[config.mk]
export PLATFORM = asap7
export DESIGN_NAME = chord_note_player_flat
export DESIGN_NICKNAME = d
export VERILOG_FILES = /design/src/rtl/chord_note_player_pkg.sv /design/src/rtl/chord_note_player_if.sv /design/src/rtl/chord_note_player_beat_counter.sv /design/src/rtl/chord_note_player.sv /design/src/flat_wrapper.sv
export SDC_FILE = /design/constraint.sdc
export NUM_CORES = 1
export LEC_CHECK = 0
export ABC_CLOCK_PERIOD_IN_PS = 460
export BUFFER_PORTS_ARGS = -buffer_cell BUFx4_ASAP7_75t_R
export CAP_MARGIN = 20
export CORE_UTILIZATION = 30
export CORNER = BC
export DETAILED_ROUTE_END_ITERATION = 12
export PLACE_DENSITY = 0.59
export SKIP_LAST_GASP = 1
export SLEW_MARGIN = 20
export SYNTH_ARGS = -nofsm -noshare
export SYNTH_HDL_FRONTEND = slang
export SYNTH_SLANG_ARGS = --single-unit
export TNS_END_PERCENT = 50
[constraint.sdc]
# times in ps, capacitances in fF
create_clock -name clk -period 460 [get_ports clk]
set_input_delay 92 -clock clk [delete_from_list [all_inputs] [get_ports clk]]
set_output_delay 92 -clock clk [all_outputs]
set_load 2 [all_outputs]
[src/rtl/chord_note_player_pkg.sv]
// Shared widths, rest code and FSM encoding for the song-reader / note-player pair.
// Latency: n/a (declarations only).
// Backpressure: n/a.
package player_defs;

    localparam int NOTE_WIDTH     = 6;
    localparam int DURATION_WIDTH = 6;
    localparam int METADATA_WIDTH = 3;

    localparam logic [NOTE_WIDTH-1:0] NOTE_REST = '0;

    typedef enum logic [1:0] {
        IDLE = 2'd0,
        LOAD = 2'd1,
        PLAY = 2'd2,
        DONE = 2'd3
    } state_t;

endpackage

[src/rtl/chord_note_player_if.sv]
// Note handshake from the song reader plus the per-voice outputs to the generators.
// Latency: n/a (wiring only).
// Backpressure: note_done is the only flow control; the reader waits for it before the next new_note.
// master = song reader / voice consumers side, slave = chord_note_player.
interface chord_note_player_if;
    import player_defs::*;

    logic                      play;
    logic                      beat;
    logic                      new_note;
    logic [NOTE_WIDTH-1:0]     note1;
    logic [NOTE_WIDTH-1:0]     note2;
    logic [NOTE_WIDTH-1:0]     note3;
    logic [NOTE_WIDTH-1:0]     note4;
    logic [1:0]                num_notes;
    logic [DURATION_WIDTH-1:0] duration;
    logic [METADATA_WIDTH-1:0] metadata;
    logic                      note_done;
    logic                      busy;
    logic [4*NOTE_WIDTH-1:0]   voice_note;
    logic [3:0]                voice_en;
    logic [METADATA_WIDTH-1:0] voice_meta;
    logic [DURATION_WIDTH-1:0] beats_left;

    modport master (
        output play, beat, new_note, note1, note2, note3, note4, num_notes, duration, metadata,
        input  note_done, busy, voice_note, voice_en, voice_meta, beats_left
    );

    modport slave (
        input  play, beat, new_note, note1, note2, note3, note4, num_notes, duration, metadata,
        output note_done, busy, voice_note, voice_en, voice_meta, beats_left
    );

endinterface

[src/rtl/chord_note_player_beat_counter.sv]
// Loadable beat down-counter with a "last beat" flag.
// Latency: load/decrement visible the cycle after the enabling edge.
// Backpressure: none; dec is ignored at zero so the count never wraps.
// Ports: clk, reset (async high), load/load_val, dec, count, last (count == 1).
module beat_counter
    import player_defs::*;
(
    input  logic                      clk,
    input  logic                      reset,
    input  logic                      load,
    input  logic [DURATION_WIDTH-1:0] load_val,
    input  logic                      dec,
    output logic [DURATION_WIDTH-1:0] count,
    output logic                      last
);

    always_ff @(posedge clk or posedge reset) begin
        if (reset) begin
            count <= '0;
        end else if (load) begin
            count <= load_val;
        end else if (dec && (count != '0)) begin
            count <= count - DURATION_WIDTH'(1);
        end
    end

    assign last = (count == DURATION_WIDTH'(1));

endmodule

[src/rtl/chord_note_player.sv]
// Latches a chord on new_note and drives per-voice notes/enables for `duration` beats, then pulses note_done.
// Latency: LOAD one cycle after new_note; note_done the cycle after the last counted beat (2 cycles for duration 0).
// Backpressure: new_note is ignored outside IDLE; play low freezes the beat count and mutes all voices.
// Ports: clk, reset (async high), bus (chord_note_player_if.slave: handshake in, voice outputs out).
// Build option: ARTICULATION_GAP_EN mutes the voices during the final beat of chords of two or more beats.
module chord_note_player
    import player_defs::*;
(
    input  logic                 clk,
    input  logic                 reset,
    chord_note_player_if.slave   bus
);

    state_t state, state_nxt;

    logic [3:0][NOTE_WIDTH-1:0] notes_q;
    logic [1:0]                 num_q;
    logic [DURATION_WIDTH-1:0]  dur_q;
    logic [METADATA_WIDTH-1:0]  meta_q;

    logic                       latch;
    logic                       cnt_load;
    logic                       cnt_dec;
    logic [DURATION_WIDTH-1:0]  cnt;
    logic                       cnt_last;
    logic [3:0]                 voice_en_c;

    beat_counter u_beat_counter (
        .clk      (clk),
        .reset    (reset),
        .load     (cnt_load),
        .load_val (dur_q),
        .dec      (cnt_dec),
        .count    (cnt),
        .last     (cnt_last)
    );

    always_ff @(posedge clk or posedge reset) begin
        if (reset) begin
            state <= IDLE;
        end else begin
            state <= state_nxt;
        end
    end

    always_comb begin
        state_nxt = state;
        latch     = 1'b0;
        cnt_load  = 1'b0;
        cnt_dec   = 1'b0;
        case (state)
            IDLE: begin
                if (bus.new_note) begin
                    latch     = 1'b1;
                    state_nxt = LOAD;
                end
            end
            LOAD: begin
                // Any beat here is dropped: the load takes priority in the counter.
                cnt_load  = 1'b1;
                state_nxt = (dur_q == '0) ? DONE : PLAY;
            end
            PLAY: begin
                if (bus.beat && bus.play) begin
                    cnt_dec = 1'b1;
                    if (cnt_last) begin
                        state_nxt = DONE;
                    end
                end
            end
            DONE: begin
                state_nxt = IDLE;
            end
            default: begin
                state_nxt = IDLE;
            end
        endcase
    end

    // Chord fields stay latched through DONE/IDLE so downstream oscillators do not glitch.
    always_ff @(posedge clk or posedge reset) begin
        if (reset) begin
            notes_q <= '0;
            num_q   <= '0;
            dur_q   <= '0;
            meta_q  <= '0;
        end else if (latch) begin
            notes_q <= {bus.note4, bus.note3, bus.note2, bus.note1};
            num_q   <= bus.num_notes;
            dur_q   <= bus.duration;
            meta_q  <= bus.metadata;
        end
    end

    always_comb begin
        voice_en_c = '0;
        for (int i = 0; i < 4; i++) begin
            voice_en_c[i] = (state == PLAY) && bus.play && (2'(i) <= num_q)
                            && (notes_q[i] != NOTE_REST);
        end
`ifdef ARTICULATION_GAP_EN
        // Silence the final beat so repeated identical notes are heard as separate attacks.
        if (cnt_last && (dur_q >= DURATION_WIDTH'(2))) begin
            voice_en_c = '0;
        end
`endif
    end

    assign bus.note_done  = (state == DONE);
    assign bus.busy       = (state == LOAD) || (state == PLAY);
    assign bus.voice_note = notes_q;
    assign bus.voice_en   = voice_en_c;
    assign bus.voice_meta = meta_q;
    assign bus.beats_left = (state == PLAY) ? cnt : '0;

endmodule

[src/flat_wrapper.sv]
// flat-port wrapper written by rule: the top's interface ports become plain ports
module chord_note_player_flat import player_defs::*;
  (clk, reset, bus_play, bus_beat, bus_new_note, bus_note1, bus_note2, bus_note3, bus_note4, bus_num_notes, bus_duration, bus_metadata, bus_note_done, bus_busy, bus_voice_note, bus_voice_en, bus_voice_meta, bus_beats_left);
  chord_note_player_if bus_i ();
  input  logic clk;
  input  logic reset;
  input wire logic [$bits(bus_i.play)-1:0] bus_play;
  input wire logic [$bits(bus_i.beat)-1:0] bus_beat;
  input wire logic [$bits(bus_i.new_note)-1:0] bus_new_note;
  input wire logic [$bits(bus_i.note1)-1:0] bus_note1;
  input wire logic [$bits(bus_i.note2)-1:0] bus_note2;
  input wire logic [$bits(bus_i.note3)-1:0] bus_note3;
  input wire logic [$bits(bus_i.note4)-1:0] bus_note4;
  input wire logic [$bits(bus_i.num_notes)-1:0] bus_num_notes;
  input wire logic [$bits(bus_i.duration)-1:0] bus_duration;
  input wire logic [$bits(bus_i.metadata)-1:0] bus_metadata;
  output wire logic [$bits(bus_i.note_done)-1:0] bus_note_done;
  output wire logic [$bits(bus_i.busy)-1:0] bus_busy;
  output wire logic [$bits(bus_i.voice_note)-1:0] bus_voice_note;
  output wire logic [$bits(bus_i.voice_en)-1:0] bus_voice_en;
  output wire logic [$bits(bus_i.voice_meta)-1:0] bus_voice_meta;
  output wire logic [$bits(bus_i.beats_left)-1:0] bus_beats_left;
  assign bus_i.play = bus_play;
  assign bus_i.beat = bus_beat;
  assign bus_i.new_note = bus_new_note;
  assign bus_i.note1 = bus_note1;
  assign bus_i.note2 = bus_note2;
  assign bus_i.note3 = bus_note3;
  assign bus_i.note4 = bus_note4;
  assign bus_i.num_notes = bus_num_notes;
  assign bus_i.duration = bus_duration;
  assign bus_i.metadata = bus_metadata;
  assign bus_note_done = bus_i.note_done;
  assign bus_busy = bus_i.busy;
  assign bus_voice_note = bus_i.voice_note;
  assign bus_voice_en = bus_i.voice_en;
  assign bus_voice_meta = bus_i.voice_meta;
  assign bus_beats_left = bus_i.beats_left;
  chord_note_player u_core (.clk(clk), .reset(reset), .bus(bus_i));
endmodule
==> impl_metrics.py, run 1 <==
metrics = {
    "final_layout": {
        "nets": 387,
        "antenna-diode-count": 0,
        "fin_util_pct": 42.1,
        "syn_to_final_growth_pct": 35.6,
        "drive_gt1_share_pct": 39.4,
    },
    "worst_setup_path": {
        "max_stage_delay_ps": 77,
        "r2r_end": "u_core.bus.voice_note[5]$_DFFE_PP0P_",
        "r2r_slack_ps": 184,
        "cp-start-kind": "flip-flop",
        "cp_num_buf_inv": 2,
        "crit_path_cell_trace": "INVx2, OR3x1, OR2x2, NOR3x1, BUFx4",
        "crit_arrival_ps": 231,
        "crit_path_top_delay_cell": "DFFASRHQNx1",
        "crit_path_end_kind": "primary output",
        "crit_family": "flip-flops",
        "r2r-start": "u_core.state[0]$_DFFE_PP0P_",
        "critPathRequiredTime_ps": 368,
        "r2r_cells": 6,
        "path_max_fanout": 13,
        "crit_type": "reg2out",
    },
    "route": {
        "wl_m3_um": 298,
        "post-route-drc-count": 0,
        "drtIter0Drc": 65,
        "dr.pass1.iters": 3,
        "via_per_inst": 5.57,
        "dr_wl_m4_um": 78,
        "routedWlPerCell_um": 1.58,
        "m2_length_um": 262,
        "ant_nets": 0,
        "drt-total-wl_um": 668,
        "vias": 2362,
    },
    "placement": {
        "gp_congestion": 0.518,
        "dp_hpwl_um": 506,
        "place_ws_ps": 170,
        "io_buffers": 78,
    },
    "timing": {
        "setup_viol": 0,
        "rsz0062_at_grt": "false",
        "hold_viol": 0,
        "setup_ws_ps": 137,
        "tightest_slew_ps": 102,
        "setup-tns-final_ps": 0,
        "slew_headroom_pct": 68.0,
        "fmax_mhz": 3090,
        "maxSlewViolCount": 0,
        "finalCritPeriodShare_pct": 70.3,
        "skew_ps": 3.12,
        "period_needed_ps": 323,
    },
    "grt": {
        "track_usage_pct": 5.31,
        "grt_pass1_wl_mm": 1.11,
        "first_global_vias": 2341,
        "grt_max_degree": 71,
        "grt.overflow.total": 0,
    },
    "synth": {
        "ys_dominant_reg_cell": "DFFASRHQNx1",
        "ys_seq_elements": 43,
        "synth_cell_type_count": 31,
        "ys_warn_count": 1,
        "ys_async_sr_fraction_pct": 100,
        "synthCells": 228,
        "synth_compound_area_share_pct": 17.3,
        "synth-simple-area-share_pct": 23.4,
        "syn_area_um2": 33.4,
        "synthAdderAreaFrac_pct": 0,
        "avgSynthCellArea_um2": 0.147,
        "synth_comb_area_leader": "simple AND/OR/NAND/NOR gates",
        "ys_seq_area_share_pct": 48.8,
        "synth_xor_area_share_pct": 0,
    },
    "min_path": {
        "hold_path_class": "reg2reg",
        "min_from": "u_core.dur_q[5]$_DFFE_PP0P_",
        "min_to": "u_core.u_beat_counter.count[5]$_DFFE_PP0P_",
        "whs_path_depth": 1,
    },
    "power_and_ir_drop": {
        "powerDensity_mw_per_mm2": 18400,
        "p_comb_share_pct": 49.5,
        "power.switching_uw": 305,
        "leakagePower_nw": 23.3,
        "p_int_uw": 527,
        "clockPowerShare_pct": 10.4,
        "peakVddDrop_uv": 4050,
        "p_seq_share_pct": 40.1,
        "power.share.switching_pct": 36.6,
    },
    "clock_tree": {
        "cts_buffer_depth": 2,
        "cts_buffers": 5,
        "clk_pin_slew_worst_paths_ps": 28,
        "clk_latency_ps": 39,
        "cts.sinks": 43,
        "htree_levels": 2,
        "cts_tree": "done",
        "cts_root_buf": "BUFx2",
        "cts_setup_buffers": 0,
        "cts_hold_buf": 0,
        "post_cts_resized": 0,
    },
    "floorplanning": {
        "die_w_um": 12.6,
        "die_h_um": 12.6,
        "core-area_um2": 107,
        "io_pins": 79,
        "dieArea_um2": 158,
        "rows": 38,
        "start_util_pct": 31.1,
    },
    "job": {
        "drv_cap": 0,
    },
    "outcome": {
        "outcome": "completed",
    },
}
through the flow:
step	std cells	cell area [µm²]	hold slack (ps)	power [mW]
after floorplan	270	35.2	39.6	0.631
after global placement	414	43.8	43.1	0.744
after detailed placement	414	43.8	43.1	0.746
after CTS	422	44.7	43.2	0.832
after global routing	424	45.3	44.5	0.865
final	424	45.3	42.3	0.832
logic make-up (layout without fill, tap and decap cells):
group / count (synthesis) / after routing
buffers and inverters: 50 / 128
other: 1 / 43
AOI/OAI and AO/OA: 51 / 51
DFF: 43 / 43
and+or+nand+nor: 83 / 83
area by class of cell:
| class | count | area, µm² |
|---|---|---|
| inverter | 39 | 1.76 |
| fill | 580 | 62.2 |
| clock inverter | 1 | 0.0729 |
| tie | 43 | 1.88 |
| sequential | 43 | 16.3 |
| clock buffer | 7 | 0.773 |
| timing repair buffer | 81 | 8.69 |
| multi-input combinational | 134 | 13.6 |
| tap | 76 | 2.22 |
layout by cell type (no fill, tap or decap), drive strengths merged:
master     instances
OAI22              1
NOR3               1
AO32               2
OR2                1
NAND2             42
AND4               9
AOI21              1
AO31               2
OAI21              1
INV               40
OR4                2
AND5               3
AO21               5
OA31               1
TIEHI             43
NOR2               7
AND3              12
AND2               3
BUF               88
AOI211             2
DFFASRHQN         43
OA21              35
OA211              1
OR3                3
worst max path at each step:
stage                                            from               to  slack (ps)  cells after the start
after CTS                 u_core.state[0]$_DFFE_PP0P_  bus_voice_en[3]         136                      5
after global routing      u_core.state[0]$_DFFE_PP0P_  bus_voice_en[3]         127                      5
after floorplan                              bus_play  bus_voice_en[3]         210                      4
after global placement                       bus_play  bus_voice_en[3]         170                      6
after detailed placement                     bus_play  bus_voice_en[3]         170                      6
final                     u_core.state[0]$_DFFE_PP0P_  bus_voice_en[3]         137                      5
flip-flops by register name (all words and copies together) (netlist names):
register / flops
u_core.dur_q: 6
u_core.bus.voice_meta: 3
u_core.num_q: 2
u_core.u_beat_counter.count: 6
u_core.state: 2
u_core.bus.voice_note: 24
synth_stat cells (2+ instances only):
library cell / count / area share [%]
BUFx6f: 4 / 1.7
BUFx12f: 3 / 2.4
AOI211x1: 2 / 1.0
NOR2x1: 7 / 1.8
OA21x2: 35 / 11
BUFx3: 3 / 0.79
AND3x1: 12 / 3.1
AND4x1: 9 / 2.7
AND2x2: 3 / 0.79
OR3x1: 3 / 0.79
AO21x1: 5 / 1.3
NAND2x1: 41 / 11
INVx1: 37 / 4.8
DFFASRHQNx1: 43 / 49
AO31x2: 2 / 1.4
AO32x1: 2 / 0.70
OR4x1: 2 / 0.61
AND5x1: 2 / 0.70
routing by layer:
metal  share of wire [%]  up-vias  track usage, %
M3                    45      132            9.58
M2                    39     1254            11.7
M4                    12       40            3.20
M1                     -      936               -
M5                   4.3        0            1.82
M6                     0        0               0
M7                     0        -               0
power by group through the flow:
stage	combinational [mW]	clock, mW	sequential (mW)
after global routing	0.432	0.0930	0.340
after floorplan	0.312	0	0.319
after CTS	0.409	0.0891	0.334
after global placement	0.406	0	0.339
after detailed placement	0.407	0	0.339
final	0.412	0.0864	0.334
Note: power is estimated with default switching activity, not from simulation.
==> inputs of run 2 (changes only) <==
--- a/config.mk
+++ b/config.mk
@@ -5,13 +5,14 @@
 export SDC_FILE = /design/constraint.sdc
 export NUM_CORES = 1
 export LEC_CHECK = 0
-export ABC_CLOCK_PERIOD_IN_PS = 460
+export ABC_AREA = 1
+export ABC_CLOCK_PERIOD_IN_PS = 290
 export BUFFER_PORTS_ARGS = -buffer_cell BUFx4_ASAP7_75t_R
 export CAP_MARGIN = 20
 export CORE_UTILIZATION = 30
 export CORNER = BC
 export DETAILED_ROUTE_END_ITERATION = 12
-export PLACE_DENSITY = 0.59
+export PLACE_DENSITY = 0.6
 export SKIP_LAST_GASP = 1
 export SLEW_MARGIN = 20
 export SYNTH_ARGS = -nofsm -noshare
==> constraint.sdc (replaced) <==
# times in ps, capacitances in fF
create_clock -name clk -period 290 [get_ports clk]
set_input_delay 58 -clock clk [delete_from_list [all_inputs] [get_ports clk]]
set_output_delay 58 -clock clk [all_outputs]
set_load 2 [all_outputs]
==> run 2 against run 1 <==
Net effect: area after synthesis is 6.0% higher; hold slack worse by 9.7 ps; critical path depth is 1 higher; final area is 4.6% higher; power is 76% higher; core utilization is 0.49 points lower; cell count is 6.4% higher; setup slack worse by 120 ps; sequential power is 61% higher; clock power is 72% higher; largest cell class unchanged; largest power group unchanged.
==> impl_metrics.py, run 2 <==
metrics = {
    "floorplanning": {
        "start_util_pct": 31.1,
        "io_pins": 79,
        "die_w_um": 12.9,
        "dieArea_um2": 166,
        "core-area_um2": 114,
        "die_h_um": 12.9,
        "rows": 39,
    },
    "synth": {
        "synth_top_area_share_pct": 46.0,
        "ys_top_cells_by_count": "60 x NAND2x1, 43 x DFFASRHQNx1, 39 x INVx1",
        "synth-simple-area-share_pct": 25.9,
        "syn_area_um2": 35.4,
        "synth_area_leaders": "DFFASRHQNx1 46%, NAND2x1 15%, OA21x2 10%",
        "ys_warn_count": 1,
        "ys_async_sr_fraction_pct": 100,
        "ys_dominant_reg_cell": "DFFASRHQNx1",
        "synthAdderAreaFrac_pct": 0,
        "synthCells": 253,
        "synth_top_area_cell": "DFFASRHQNx1",
        "avgSynthCellArea_um2": 0.140,
        "yosysMostFrequentCell": "NAND2x1",
        "synth_cell_type_count": 27,
        "synth_xor_area_share_pct": 0.453,
        "synth_compound_area_share_pct": 17.7,
        "synth_comb_area_leader": "simple AND/OR/NAND/NOR gates",
        "ys_seq_elements": 43,
        "ys_seq_area_share_pct": 46.0,
    },
    "clock_tree": {
        "cts_setup_buffers": 0,
        "cts.sinks": 43,
        "htree_levels": 2,
        "clk_pin_slew_worst_paths_ps": 19,
        "cts_buffers": 5,
        "cts_hold_buf": 0,
        "cts_buffer_depth": 2,
        "cts_root_buf": "BUFx4",
        "clk_latency_ps": 42,
        "cts_tree": "done",
        "post_cts_resized": 0,
    },
    "timing": {
        "rsz0062_at_grt": "false",
        "setup_ws_ps": 16.8,
        "period_needed_ps": 273,
        "skew_ps": 2.07,
        "finalCritPeriodShare_pct": 94.2,
        "maxSlewViolCount": 0,
        "setup_viol": 0,
        "fmax_mhz": 3660,
        "slew_headroom_pct": 70.3,
        "tightest_slew_ps": 95.2,
        "hold_viol": 0,
        "setup-tns-final_ps": 0,
    },
    "placement": {
        "gp_congestion": 0.560,
        "place_ws_ps": 64.1,
        "io_buffers": 78,
        "dp.cells": 443,
        "dp_hpwl_um": 551,
    },
    "worst_setup_path": {
        "path_max_fanout": 5,
        "crit_family": "flip-flops",
        "critPathRequiredTime_ps": 232,
        "max_stage_delay_ps": 68,
        "crit_type": "reg2out",
        "crit_path_end_kind": "primary output",
        "cp-start-kind": "flip-flop",
        "crit_path_cell_trace": "INVx5, NOR2x1, NAND2x1, OR2x2, AOI211x1, BUFx4",
        "cp_num_buf_inv": 2,
        "crit_arrival_ps": 215,
        "crit_path_top_delay_cell": "DFFASRHQNx1",
    },
    "job": {
        "drv_cap": 0,
    },
    "grt": {
        "track_usage_pct": 5.31,
        "grt.overflow.total": 0,
        "grtUsagem3_pct": 9.88,
        "top_usage_layer": "M2",
        "first_global_vias": 2389,
        "grtUsagem2_pct": 11.2,
        "grt_pass1_wl_mm": 1.13,
        "grt_max_degree": 44,
        "use_m4_pct": 3.29,
    },
    "final_layout": {
        "drive_gt1_share_pct": 37.5,
        "syn_to_final_growth_pct": 33.8,
        "final_cell_mix": "83 x BUFx4, 60 x NAND2x1, 43 x DFFASRHQNx1, 43 x TIEHIx1, 39 x INVx1",
        "instances_no_fill": 451,
        "antenna-diode-count": 0,
        "largest_reg_flops": 24,
        "layout_commonest_cell": "BUFx4",
        "nets": 412,
    },
    "route": {
        "ant_nets": 0,
        "drt-total-wl_um": 693,
        "post-route-drc-count": 0,
        "drtIter0Drc": 47,
        "via_per_inst": 5.43,
        "dr.pass1.iters": 3,
        "routedWlPerCell_um": 1.54,
        "vias": 2447,
    },
    "power_and_ir_drop": {
        "peakVddDrop_uv": 7260,
        "leakagePower_nw": 24.5,
        "powerDensity_mw_per_mm2": 30800,
    },
    "outcome": {
        "outcome": "completed",
    },
    "min_path": {
        "hold_path_class": "in2reg",
    },
}
run 2: path summary, 6_finish.rpt:
check	from	end	slack (ps)	depth (start not counted)
worst min register to register	u_core.u_beat_counter.count[5]$_DFFE_PP0P_	u_core.u_beat_counter.count[5]$_DFFE_PP0P_	47	1
max in group asynchronous	reset	u_core.dur_q[1]$_DFFE_PP0P_	218	3
worst max-delay path	u_core.state[0]$_DFFE_PP0P_	bus_voice_en[3]	17	6
worst min-delay path	bus_metadata[2]	u_core.bus.voice_meta[2]$_DFFE_PP0P_	33	2
worst max register to register	u_core.state[1]$_DFFE_PP0P_	u_core.bus.voice_note[15]$_DFFE_PP0P_	94	5
min in group asynchronous	reset	u_core.bus.voice_note[11]$_DFFE_PP0P_	50	3
run 2: power breakdown:
group | leakage, nW | internal [mW] | total, mW | switching [mW]
registers | 5.25 | 0.395 | 0.538 | 0.143
clock network | 0.750 | 0.0745 | 0.149 | 0.0747
logic | 18.5 | 0.400 | 0.773 | 0.373
total | 24.5 | 0.870 | 1.46 | 0.591
run 2: per-stage QoR:
| stage | utilization [%] | power (mW) | cell area, µm² | hold slack, ps |
|---|---|---|---|---|
| CTS | 41.7 | 1.48 | 47.4 | 32.0 |
| global placement | 40.8 | 1.32 | 46.4 | 46.9 |
| finish | 41.7 | 1.46 | 47.4 | 32.6 |
| floorplan | - | 1.13 | 37.3 | 43.9 |
| detailed placement | 40.8 | 1.33 | 46.4 | 46.1 |
| global route | 41.7 | 1.52 | 47.4 | 30.7 |
run 2: cell families (layout without fill, tap and decap cells):
| family | after synthesis | in the layout |
|---|---|---|
| compound gates | 57 | 57 |
| xor+xnor | 1 | 1 |
| simple gates | 98 | 98 |
| buf+inv | 53 | 131 |
| flops | 43 | 43 |
| other cells | 1 | 43 |
run 2: cell type report:
class,count,area [µm²]
fill,591,66.4
sequential,43,16.3
multi-input combinational,156,15.6
timing repair buffer,81,8.28
tap,78,2.27
inverter,42,2.04
tie,43,1.88
clock buffer,7,0.860
clock inverter,1,0.0875
run 2: metal layers:
metal | routed length [µm] | up-vias
M7 | 0 | -
M2 | 250 | 1294
M4 | 84 | 44
M1 | - | 977
M3 | 324 | 132
M5 | 33 | 0
M6 | 0 | 0
run 2: worst reg2reg max path: stages, from the launching register on:
cell and delay (ps):
DFFASRHQNx1 68, INVx4 12, OR3x2 28, BUFx3 32, NAND2x1 28, OA21x2 17
==> inputs of run 3 (changes only) <==
--- a/config.mk
+++ b/config.mk
@@ -11,6 +11,7 @@
 export CAP_MARGIN = 20
 export CORE_UTILIZATION = 30
 export CORNER = BC
+export CTS_BUF_LIST = BUFx16f_ASAP7_75t_R
 export DETAILED_ROUTE_END_ITERATION = 12
 export PLACE_DENSITY = 0.6
 export SKIP_LAST_GASP = 1
==> run 3 against run 2 <==
Net effect: global-route usage about the same; via count up 0.20%; non-clock buffer count unchanged; power up 7.4%; critical path depth unchanged; die area unchanged; wire length down 0.14%; maximum frequency up 5.4%; clock skew up 0.21 ps; critical endpoint unchanged; largest power group unchanged.
==> impl_metrics.py, run 3 (same netlist as run 2, synthesis figures left out) <==
metrics = {
    "outcome": {
        "outcome": "completed",
    },
    "final_layout": {
        "drive_gt1_share_pct": 37.5,
        "final_cell_mix": "78 x BUFx4, 60 x NAND2x1, 43 x DFFASRHQNx1, 43 x TIEHIx1, 39 x INVx1",
        "largest_reg_flops": 24,
        "syn_to_final_growth_pct": 36.2,
        "antenna-diode-count": 0,
        "layout_commonest_cell": "BUFx4",
        "nets": 412,
    },
    "grt": {
        "grt.overflow.total": 0,
        "grt_max_degree": 44,
        "first_global_vias": 2407,
        "track_usage_pct": 5.29,
        "grt_pass1_wl_mm": 1.13,
    },
    "worst_setup_path": {
        "critPathRequiredTime_ps": 232,
        "crit_type": "reg2out",
        "path_max_fanout": 5,
        "cp-start-kind": "flip-flop",
        "crit_arrival_ps": 201,
        "crit_path_end_kind": "primary output",
    },
    "clock_tree": {
        "clk_pin_slew_worst_paths_ps": 10,
        "cts_root_buf": "BUFx16f",
        "cts_buffer_depth": 2,
        "htree_levels": 2,
        "cts_hold_buf": 0,
        "cts_buffers": 5,
        "cts_tree": "done",
        "cts_setup_buffers": 0,
        "clk_latency_ps": 32,
        "cts.sinks": 43,
        "post_cts_resized": 0,
    },
    "power_and_ir_drop": {
        "leakagePower_nw": 25.5,
        "power.share.switching_pct": 38.8,
        "p_comb_share_pct": 49.3,
        "peakVddDrop_uv": 7520,
        "power.switching_uw": 609,
        "p_int_uw": 960,
        "powerDensity_mw_per_mm2": 32500,
        "clockPowerShare_pct": 16.2,
        "p_seq_share_pct": 34.5,
    },
    "route": {
        "m2_length_um": 252,
        "dr_wl_m4_um": 82,
        "post-route-drc-count": 0,
        "routedWlPerCell_um": 1.53,
        "vias": 2452,
        "drtIter0Drc": 45,
        "via_per_inst": 5.44,
        "drt-total-wl_um": 692,
        "wl_m3_um": 327,
        "dr.pass1.iters": 3,
        "ant_nets": 0,
    },
    "timing": {
        "tightest_slew_ps": 95.1,
        "finalCritPeriodShare_pct": 89.4,
        "whs_ps": 45.3,
        "setup_ws_ps": 30.8,
        "maxSlewViolCount": 0,
        "setup_viol": 0,
        "slew_headroom_pct": 70.3,
        "fmax_mhz": 3860,
        "rsz0062_at_grt": "false",
        "skew_ps": 2.28,
        "period_needed_ps": 259,
        "setup-tns-final_ps": 0,
        "hold_viol": 0,
    },
    "job": {
        "drv_cap": 0,
    },
    "placement": {
        "gp_congestion": 0.560,
        "place_ws_ps": 64.1,
        "io_buffers": 78,
        "dp_hpwl_um": 551,
    },
    "floorplanning": {
        "rows": 39,
        "start_util_pct": 31.1,
        "die_h_um": 12.9,
        "core-area_um2": 114,
        "dieArea_um2": 166,
        "die_w_um": 12.9,
        "io_pins": 79,
    },
    "min_path": {
        "hold_path_class": "in2reg",
    },
}
## run 3: worst max-delay path: stages (launching register included)
cell,delay (ps)
DFFASRHQNx1,65
INVx5,14
NOR2x1,15
NAND2x1,22
OR2x2,21
AOI211x1,9
BUFx4,22
## run 3: path summary, 6_finish.rpt
check | startpoint | endpoint | slack, ps | cells past startpoint
worst max-delay path | u_core.state[0]$_DFFE_PP0P_ | bus_voice_en[3] | 31 | 6
worst min-delay path | bus_note4[0] | u_core.bus.voice_note[18]$_DFFE_PP0P_ | 45 | 2
worst max register to register | u_core.state[1]$_DFFE_PP0P_ | u_core.bus.voice_note[16]$_DFFE_PP0P_ | 94 | 5
worst min register to register | u_core.u_beat_counter.count[5]$_DFFE_PP0P_ | u_core.u_beat_counter.count[5]$_DFFE_PP0P_ | 47 | 1
max in group asynchronous | reset | u_core.state[0]$_DFFE_PP0P_ | 205 | 3
min in group asynchronous | reset | u_core.bus.voice_note[11]$_DFFE_PP0P_ | 62 | 3
## run 3: per-stage QoR
| step | std cells | utilization (%) | power (mW) | area (µm²) |
|---|---|---|---|---|
| 2_1_floorplan | 295 | - | 1.13 | 37.3 |
| 3_3_place_gp | 443 | 40.8 | 1.32 | 46.4 |
| 3_5_place_dp | 443 | 40.8 | 1.33 | 46.4 |
| 4_1_cts | 451 | 42.4 | 1.58 | 48.2 |
| 5_1_grt | 451 | 42.4 | 1.63 | 48.2 |
| 6_report | 451 | 42.4 | 1.57 | 48.2 |
## run 3: final cells by class
type	count	area [µm²]
Sequential cell	43	16.3
Timing Repair Buffer	81	8.28
Tie cell	43	1.88
Inverter	42	2.04
Tap cell	78	2.27
Clock inverter	3	0.204
Fill cell	589	65.5
Clock buffer	5	1.60
Multi-Input combinational cell	156	15.6
## run 3: power by group through the flow
| stage | clock [mW] | sequential [mW] | combinational [mW] |
|---|---|---|---|
| floorplan | 0 | 0.508 | 0.623 |
| global placement | 0 | 0.547 | 0.774 |
| detailed placement | 0 | 0.548 | 0.779 |
| CTS | 0.258 | 0.544 | 0.781 |
| global route | 0.265 | 0.553 | 0.813 |
| finish | 0.254 | 0.541 | 0.773 |
## run 3: metal layers
layer / track usage, % / share of wire [%] / vias to the layer above
M1: - / - / 977
M2: 11.3 / 36 / 1306
M3: 9.95 / 47 / 128
M4: 3.29 / 12 / 41
M5: 1.60 / 4.3 / 0
M6: 0 / 0 / 0
M7: 0 / 0 / -
